<file path="config.mk">
export PLATFORM = ihp-sg13g2
export DESIGN_NAME = spi_resp_mem_flat
export DESIGN_NICKNAME = d
export VERILOG_FILES = /design/src/rtl/spi_resp_mem_pkg.sv /design/src/rtl/spi_resp_mem_if.sv /design/src/rtl/spi_in_sync.sv /design/src/rtl/spi_resp_mem.sv /design/src/flat_wrapper.sv
export SDC_FILE = /design/constraint.sdc
export NUM_CORES = 2
export LEC_CHECK = 0
export BUFFER_PORTS_ARGS = -buffer_cell sg13g2_buf_2
export CAP_MARGIN = 20
export CELL_PAD_IN_SITES_DETAIL_PLACEMENT = 0
export CELL_PAD_IN_SITES_GLOBAL_PLACEMENT = 2
export CORE_MARGIN = 25
export CORE_UTILIZATION = 40
export DETAILED_ROUTE_END_ITERATION = 7
export HOLD_SLACK_MARGIN = 0.05
export MAX_ROUTING_LAYER = Metal4
export PLACE_DENSITY = 0.73
export SLEW_MARGIN = 20
export SYNTH_ARGS = -nofsm -noshare
export SYNTH_HDL_FRONTEND = slang
export SYNTH_SLANG_ARGS = --single-unit
export TNS_END_PERCENT = 5
</file>
<file path="constraint.sdc">
create_clock -name clk -period 1.3 [get_ports clk]
set_input_delay 0.065 -clock clk [delete_from_list [all_inputs] [get_ports clk]]
set_output_delay 0.065 -clock clk [all_outputs]
set_load 0.05 [all_outputs]
</file>
<file path="src/rtl/spi_resp_mem_pkg.sv">
// Shared types and default sizing for the SPI read-back register file.
package spi_resp_mem_pkg;

    localparam int AW_DEF   = 8;
    localparam int DW_DEF   = 8;
    localparam int SYNC_DEF = 2;

    typedef enum logic [2:0] {
        IDLE,
        ADDR,
        LOOKUP,
        DATA,
        DONE
    } state_e;

endpackage

</file>
<file path="src/rtl/spi_resp_mem_if.sv">
// Serial link plus local write / read-notification signals of spi_resp_mem.
interface spi_resp_mem_if #(
    parameter int AW = 8,
    parameter int DW = 8
);
    logic          sck;
    logic          en;
    logic          mosi;
    logic          miso;
    logic          wr_en;
    logic [AW-1:0] wr_addr;
    logic [DW-1:0] wr_data;
    logic          rd_valid;
    logic [AW-1:0] rd_addr;
    logic          busy;

    modport master (
        output sck, en, mosi, wr_en, wr_addr, wr_data,
        input  miso, rd_valid, rd_addr, busy
    );

    modport slave (
        input  sck, en, mosi, wr_en, wr_addr, wr_data,
        output miso, rd_valid, rd_addr, busy
    );

endinterface

</file>
<file path="src/rtl/spi_in_sync.sv">
// Equal-depth synchroniser for {sck, en, mosi} with sck edge and en rise pulses.
module spi_in_sync
    import spi_resp_mem_pkg::*;
#(
    parameter int SYNC = SYNC_DEF
) (
    input  logic       clk,
    input  logic       rst,
    input  logic [2:0] raw_i,        // {sck, en, mosi}
    output logic       en_o,
    output logic       mosi_o,
    output logic       sck_rise_o,
    output logic       sck_fall_o,
    output logic       en_rise_o
);

    logic [SYNC-1:0][2:0] stage_q;
    logic                 sck_prev_q;
    logic                 en_prev_q;

    // NOTE: every sequential block uses <= so all stages sample the old value
    // of their predecessor on the same edge; blocking here would collapse the chain.
    always_ff @(posedge clk) begin
        if (rst) begin
            stage_q    <= '0;
            sck_prev_q <= 1'b0;
            en_prev_q  <= 1'b0;
        end else begin
            stage_q    <= {stage_q[SYNC-2:0], raw_i};
            sck_prev_q <= stage_q[SYNC-1][2];
            en_prev_q  <= stage_q[SYNC-1][1];
        end
    end

    assign en_o       = stage_q[SYNC-1][1];
    assign mosi_o     = stage_q[SYNC-1][0];
    assign sck_rise_o =  stage_q[SYNC-1][2] & ~sck_prev_q;
    assign sck_fall_o = ~stage_q[SYNC-1][2] &  sck_prev_q;
    assign en_rise_o  =  stage_q[SYNC-1][1] & ~en_prev_q;

endmodule

</file>
<file path="src/rtl/spi_resp_mem.sv">
// SPI mode-0 responder: receives an address on mosi and returns mem[addr] on miso.
module spi_resp_mem
    import spi_resp_mem_pkg::*;
#(
    parameter int AW   = AW_DEF,
    parameter int DW   = DW_DEF,
    parameter int SYNC = SYNC_DEF
) (
    input logic            clk,
    input logic            rst,
    spi_resp_mem_if.slave  bus
);

    localparam int             CW        = $clog2(((AW > DW) ? AW : DW) + 1);
    localparam logic [CW-1:0]  ADDR_LAST = CW'(AW - 1);
    localparam logic [CW-1:0]  DATA_LAST = CW'(DW - 1);

    logic en_s, mosi_s, sck_rise, sck_fall, en_rise;

    spi_in_sync #(.SYNC(SYNC)) u_sync (
        .clk        (clk),
        .rst        (rst),
        .raw_i      ({bus.sck, bus.en, bus.mosi}),
        .en_o       (en_s),
        .mosi_o     (mosi_s),
        .sck_rise_o (sck_rise),
        .sck_fall_o (sck_fall),
        .en_rise_o  (en_rise)
    );

    logic [DW-1:0] mem_q [2**AW];

    // NOTE: the register file has no reset; contents are only defined once written,
    // which keeps it mappable onto plain RAM/latch-free flop arrays.
    always_ff @(posedge clk) begin
        if (bus.wr_en) mem_q[bus.wr_addr] <= bus.wr_data;
    end

    state_e        state_q;
    logic [CW-1:0] cnt_q;
    logic [AW-1:0] addr_q;
    logic [AW-1:0] rd_addr_q;
    logic [DW-1:0] shift_q;
    logic          miso_q;
    logic          rd_valid_q;
    logic [DW-1:0] lookup_data;

    // A write landing in the lookup cycle wins over the stored value.
    assign lookup_data = (bus.wr_en && (bus.wr_addr == addr_q)) ? bus.wr_data : mem_q[addr_q];

    always_ff @(posedge clk) begin
        if (rst) begin
            state_q    <= IDLE;
            cnt_q      <= '0;
            addr_q     <= '0;
            rd_addr_q  <= '0;
            shift_q    <= '0;
            miso_q     <= 1'b0;
            rd_valid_q <= 1'b0;
        end else begin
            rd_valid_q <= 1'b0;
            case (state_q)
                IDLE: begin
                    miso_q <= 1'b0;
                    if (en_rise) begin
                        cnt_q   <= '0;
                        state_q <= ADDR;
                    end
                end
                ADDR: begin
                    if (!en_s) begin
                        miso_q  <= 1'b0;
                        state_q <= IDLE;
                    end else if (sck_rise) begin
                        addr_q <= {addr_q[AW-2:0], mosi_s};
                        cnt_q  <= cnt_q + CW'(1);
                        if (cnt_q == ADDR_LAST) state_q <= LOOKUP;
                    end
                end
                LOOKUP: begin
                    if (!en_s) begin
                        miso_q  <= 1'b0;
                        state_q <= IDLE;
                    end else begin
                        shift_q    <= lookup_data;
                        rd_addr_q  <= addr_q;
                        rd_valid_q <= 1'b1;
                        cnt_q      <= '0;
                        state_q    <= DATA;
                    end
                end
                DATA: begin
                    if (!en_s) begin
                        miso_q  <= 1'b0;
                        state_q <= IDLE;
                    end else if (sck_fall) begin
                        miso_q  <= shift_q[DW-1];
                        shift_q <= shift_q << 1;
                        cnt_q   <= cnt_q + CW'(1);
                        if (cnt_q == DATA_LAST) state_q <= DONE;
                    end
                end
                DONE: begin
                    // The last data bit is still being sampled on the next rise,
                    // so miso is parked at 0 only from the trailing fall onward.
                    if (sck_fall) miso_q <= 1'b0;
                    if (!en_s) begin
                        miso_q  <= 1'b0;
                        state_q <= IDLE;
                    end
                end
                default: state_q <= IDLE;
            endcase
        end
    end

    assign bus.miso     = miso_q;
    assign bus.rd_valid = rd_valid_q;
    assign bus.rd_addr  = rd_addr_q;
    assign bus.busy     = (state_q != IDLE);

endmodule

</file>
<file path="src/flat_wrapper.sv">
// flat-port wrapper written by rule: the top's interface ports become plain ports
module spi_resp_mem_flat import spi_resp_mem_pkg::*;
#(
    parameter int AW   = AW_DEF,
    parameter int DW   = DW_DEF,
    parameter int SYNC = SYNC_DEF
)
  (clk, rst, bus_sck, bus_en, bus_mosi, bus_wr_en, bus_wr_addr, bus_wr_data, bus_miso, bus_rd_valid, bus_rd_addr, bus_busy);
  spi_resp_mem_if #(.AW(AW), .DW(DW)) bus_i ();
  input logic clk;
  input logic rst;
  input wire logic [$bits(bus_i.sck)-1:0] bus_sck;
  input wire logic [$bits(bus_i.en)-1:0] bus_en;
  input wire logic [$bits(bus_i.mosi)-1:0] bus_mosi;
  input wire logic [$bits(bus_i.wr_en)-1:0] bus_wr_en;
  input wire logic [$bits(bus_i.wr_addr)-1:0] bus_wr_addr;
  input wire logic [$bits(bus_i.wr_data)-1:0] bus_wr_data;
  output wire logic [$bits(bus_i.miso)-1:0] bus_miso;
  output wire logic [$bits(bus_i.rd_valid)-1:0] bus_rd_valid;
  output wire logic [$bits(bus_i.rd_addr)-1:0] bus_rd_addr;
  output wire logic [$bits(bus_i.busy)-1:0] bus_busy;
  assign bus_i.sck = bus_sck;
  assign bus_i.en = bus_en;
  assign bus_i.mosi = bus_mosi;
  assign bus_i.wr_en = bus_wr_en;
  assign bus_i.wr_addr = bus_wr_addr;
  assign bus_i.wr_data = bus_wr_data;
  assign bus_miso = bus_i.miso;
  assign bus_rd_valid = bus_i.rd_valid;
  assign bus_rd_addr = bus_i.rd_addr;
  assign bus_busy = bus_i.busy;
  spi_resp_mem #(.AW(AW), .DW(DW), .SYNC(SYNC)) u_core (.clk(clk), .rst(rst), .bus(bus_i));
endmodule
</file>
== Word-level counts from Yosys, hierarchy flattened ==
Memories as Yosys holds them, arrays and structs flattened. A register that Yosys moved wholly into a read port is not among the register bits.
Cells that the tools add are included.

* Memory bits (writable): 2048
* Memories: 1
* Word-level logic and storage cells: 86
* Input port bits: 22
* Register bits: 41

{| class="wikitable"
|+ Memory list
! memory !! depth !! bits a word !! read ports !! clocked after Yosys merged registers in !! write ports !! RTL line !! source
|-
| u_core.mem_q || 256 || 8 || 1 || 1 || 1 || spi_resp_mem.sv:31 || <nowiki>logic [DW-1:0] mem_q [2**AW];</nowiki>
|}

* Equal/unequal tests: 19
* Muxes and demuxes: 33
* Add/subtract/negate cells: 1
* Bitwise gates (word level): 7
* Reductions and logical operators: 14

{| class="wikitable"
|+ Operators by type and width
! operator !! count
|-
| 8-bit 2-to-1 mux || 6
|-
| 3-bit 2-to-1 mux || 8
|-
| 4-bit 2-to-1 mux || 6
|-
| 4-bit case mux with 4 select lines || 1
|-
| 8-bit case mux with 2 select lines || 1
|-
| 3-bit by 2-bit != test with 1-bit output (second input constant) || 5
|-
| 3-bit case mux with 5 select lines || 1
|-
| 2-bit != test (second input constant) || 5
|-
| 8-bit equality test || 1
|-
| 1-bit 2-to-1 mux || 8
|-
| 4-bit AND reduction || 2
|-
| 4-bit nonzero test || 2
|-
| 7-bit AND reduction || 1
|-
| 3-bit by 2-bit equality test with 1-bit output (second input constant) || 2
|-
| 2-bit by 1-bit != test with 1-bit output (second input constant) || 3
|-
| 6-bit AND reduction || 1
|-
| 4-bit by 1-bit adder with 4-bit output (second input constant) || 1
|-
| 4-bit by 3-bit equality test with 1-bit output (second input constant) || 1
|-
| 1-bit inverter || 4
|-
| 1-bit case mux with 4 select lines || 1
|-
| 2-bit OR reduction || 2
|-
| 1-bit AND || 3
|-
| 3-bit by 1-bit equality test with 1-bit output (second input constant) || 1
|-
| 3-bit equality test (second input constant) || 1
|-
| other kinds (7) || 7
|}

== Depth between registers and ports, before layout ==
* Depth after elaboration: 5
* Mapped depth: 12
* Depth with buffers taken out: 7

== Modules after synthesis ==
From an unflattened synthesis, not the netlist that was laid out.

* Cells, all modules: 6786
* Area total of the unflattened synthesis: 180805.2 sq um

{| class="wikitable"
|+ Modules (own cells, without submodules)
! module !! cells an instance !! times used !! area an instance (sq um) !! seq. area each (sq um)
|-
| spi_resp_mem || 6766 || 1 || 180295.4 || 102337.6
|-
| spi_in_sync || 20 || 1 || 509.8 || 391.9
|}

== Worst setup path after synthesis ==
Ideal clock, no wire load.

* Path type: register to register
* Start: register with a tool-made name
* End: register u_core.shift_q[7]
* Required time: 1.164 ns
* Setup slack: -0.131 ns
* Cell stages (with the launch flop): 11
* Data arrival time: 1.295 ns
* Setup time: 0.136 ns
* Cell sequence: dfrbpq_1 > buf_16 > buf_16 > buf_16 > buf_16 > buf_8 > mux4_1 > mux4_1 > mux2_1 > a221oi_1 > a221oi_1

{| class="wikitable"
|+ RTL lines
! what !! RTL line !! source
|-
| to (signal assigned) || spi_resp_mem.sv:85 || <nowiki>shift_q <= lookup_data;</nowiki>
|-
| to (signal assigned) || spi_resp_mem.sv:98 || <nowiki>shift_q <= shift_q << 1;</nowiki>
|-
| to (decl) || spi_resp_mem.sv:43 || <nowiki>logic [DW-1:0] shift_q;</nowiki>
|}

==> results.cfg <==
[logic_synthesis]
yosysTopAreaCellShare = 0.562
yosys-top-cells-count = 2111 x mux2_1, 2097 x dfrbpq_1, 506 x mux4_1
synth_cell_types = 36
ys.flop_type = dfrbpq_1
synth_area_leader_cell = dfrbpq_1
syn_area_per_cell_um2 = 27.0
yosysSeqAreaShare = 0.562
synthCells = 6776
synthTopCellsByArea = dfrbpq_1 56%, mux2_1 21%, mux4_1 11%, buf_8 1.9%, buf_4 1.4%
synth_area_mm2 = 0.183
yosysWarnings = 1
synth_most_common_cell = mux2_1
ys_ff_latch = 2097

[clocking]
root_buffer = buf_16
htree_levels = 6
tritoncts = built
cts_max_path_buffers = 4
numCtsBuffers = 344
clkSlewWorstSetupHoldPaths_ns = 0.03
worstSkewPairLatency_ns = 0.49
clock_sinks = 2097

[detailed_routing]
avgRoutedWirePerCell_um = 40.8
viasPerCell = 5.84
drtIter0Drc = 3201
wl_metal3_um = 219000
wl_metal4_um = 10200
wl_um = 451000
vias = 64648
metal2_length_um = 222000
drt-pass1-iter-count = 5
drc = 0
drtAntennaViolNets = 0

[worst_setup_path]
critPathBufInv = 4
cp_max_fo = 7
cp_slowest_stage_delay_ns = 0.39
arrival_ns = 2.43
crit_required_ns = 1.66
timing.critical_path.mode_cell = buf_2
start_kind = flop
worstSetupPathType = flop to flop
critPathCaptureType = flop
critPathTopFamily = buffers and inverters
crit_chain = buf_2 > buf_4 > buf_2 > buf_1 > mux4_1 > nor3_1 > nor4_1 > a22oi_1 > nand4_1 > nand3_1 > o21ai_1
slowest_stage = nand4_1

[sta]
period_needed_ns = 2.07
setup_slack_ns = -0.772
fin_tns_setup_ns = -7.56
worst_clock_skew_ns = 0.0272
hold_violations = 0
slew_headroom = 0.830
finalMaxSlewViolations = 0
max_freq_mhz = 483
tightestPinTransition_ns = 0.426
timing.final.crit_share = 1.59
setup_viol = 74
rsz0062_at_grt = yes
drv_fanout = 2

[power]
seqPwrFrac = 0.574
combPwrFrac = 0.041
p_leak_nw = 15500
netSwitchingPower_mw = 25.2
power.share.clock = 0.384
p_per_area_mw_per_mm2 = 684
p_sw_frac = 0.157
intPower_mw = 136
peakVddDrop_mv = 25.8

[placed_design]
place_area_mm2 = 0.217
portBuffers = 32
place_worst_setup_slack_ns = -0.962
gp_congestion = 0.615
place_inst = 10637
dp_hpwl_um = 348000

[cells_and_area]
fin_area_mm2 = 0.236
instances_no_fill = 11061
drive_gt1_frac = 0.141
area_growth_pct = 29.0
fin_nets = 11057

[global_route]
grt_overflow = 0
grt_pass1_vias = 70896
grt_usage = 0.148
grt_pass1_wl_um = 631000
grt_start_max_net_pins = 17
antenna_found_initial = 7

[floorplan]
core_mm2 = 0.454
initial_core_util = 0.402
die_h_um = 726
dieArea_mm2 = 0.527
io_pins = 33
taps = 0
fp.dieW_um = 726
rows = 178

[status]
status = finished with violations
violations = max-fanout violations, negative setup slack

[hold_path]
hp-class = flop to flop

[job]
drv_cap = 0
power groups by stage:
stage | clock network (mW) | registers [mW] | logic [mW]
floorplan | 0 | 92.8 | 3.80
global placement | 0 | 93.1 | 6.15
detailed placement | 0 | 93.2 | 6.26
CTS | 62.2 | 92.5 | 6.39
global route | 64.6 | 92.7 | 7.30
finish | 62.0 | 92.5 | 6.68
cell families (layout without fill, tap and decap cells):
| logic type | Yosys count | after routing | share of synthesized area |
|---|---|---|---|
| muxes | 2617 | 2617 | 0.315 |
| and+or+nand+nor | 883 | 883 | 0.0398 |
| other | 1 | 2102 | 0.0000397 |
| DFF | 2097 | 2097 | 0.562 |
| xor gates and xnor gates | 8 | 8 | 0.000636 |
| AOI/OAI and AO/OA | 323 | 323 | 0.0182 |
| buffers and inverters | 847 | 3031 | 0.0637 |
area by class of cell:
| class | instances | area [um2] |
|---|---|---|
| Clock buffer | 366 | 16600 |
| Multi-Input combinational cell | 3831 | 68500 |
| Tie cell | 2097 | 15200 |
| Clock inverter | 1 | 7.26 |
| Timing Repair Buffer | 2646 | 32500 |
| Fill cell | 23629 | 218000 |
| Sequential cell | 2097 | 103000 |
| Inverter | 18 | 120 |
| Antenna cell | 5 | 27.2 |
what timing repair did:
action,CTS,global route
endpoints found under the setup margin,19,541
pin swaps,33,58
resized for setup,71,93
hold buffers,21,0
setup buffers,8,30
hold endpoints to repair,301,0
cells in the final DEF, fill, tap and decap left out, types with 21 or more instances in the layout:
cell type / netlist / layout
nand3_1: 55 / 55
nand2_2: 11 / 23
nand2b_1: 79 / 78
nand4_1: 33 / 33
buf_4: 177 / 243
buf_8: 144 / 466
dfrbpq_1: 2097 / 2092
nand2_1: 259 / 247
and2_1: 28 / 27
dlygate4sd3_1: 0 / 21
tiehi: 1 / 2097
nor2b_1: 44 / 37
buf_1: 271 / 1519
o21ai_1: 127 / 127
a21oi_1: 53 / 50
nor2_1: 295 / 286
buf_16: 40 / 450
a221oi_1: 34 / 34
mux2_1: 2111 / 2096
buf_2: 197 / 313
a22oi_1: 96 / 96
mux4_1: 506 / 506
flip-flops by register name, indices dropped and copies added (netlist names), named ones only:
name and count:
u_core.addr_q 8, u_core.bus.miso 1, u_core.bus.rd_addr 8, u_core.bus.rd_valid 1
u_core.cnt_q 4, u_core.mem_q 2048, u_core.shift_q 8, u_core.state_q 3
u_core.u_sync.en_o 1, u_core.u_sync.en_prev_q 1, u_core.u_sync.mosi_o 1, u_core.u_sync.sck_prev_q 1
u_core.u_sync.stage_q 4
final timing paths:
kind,start,end,depth (start not counted),slack (ns)
setup / recovery,flop,u_core.shift_q[3]$_SDFFE_PP0P_,11,-0.77
hold / removal,u_core.u_sync.stage_q[2]$_SDFF_PP0_,u_core.u_sync.stage_q[5]$_SDFF_PP0_,1,0.27
setup reg to reg,flop,u_core.shift_q[3]$_SDFFE_PP0P_,11,-0.77
hold reg to reg,u_core.u_sync.stage_q[2]$_SDFF_PP0_,u_core.u_sync.stage_q[5]$_SDFF_PP0_,1,0.27
per-layer routing:
metal | vias to the layer above | share of wire | global-route usage
Metal2 | 30482 | 0.49 | 0.240
Metal5 | - | 0 | -
Metal4 | 0 | 0.023 | 0.00321
Metal1 | 33245 | - | -
Metal3 | 921 | 0.49 | 0.192
per-stage QoR:
stage / power, mW / hold WS [ns] / util
after floorplan: 96.6 / 0.155 / -
after global placement: 99.3 / 0.226 / 0.479
after detailed placement: 99.5 / 0.226 / 0.479
after CTS: 161 / 0.0785 / 0.517
after global routing: 165 / 0.158 / 0.519
final: 161 / 0.267 / 0.519
(Power assumes the default switching activity.)
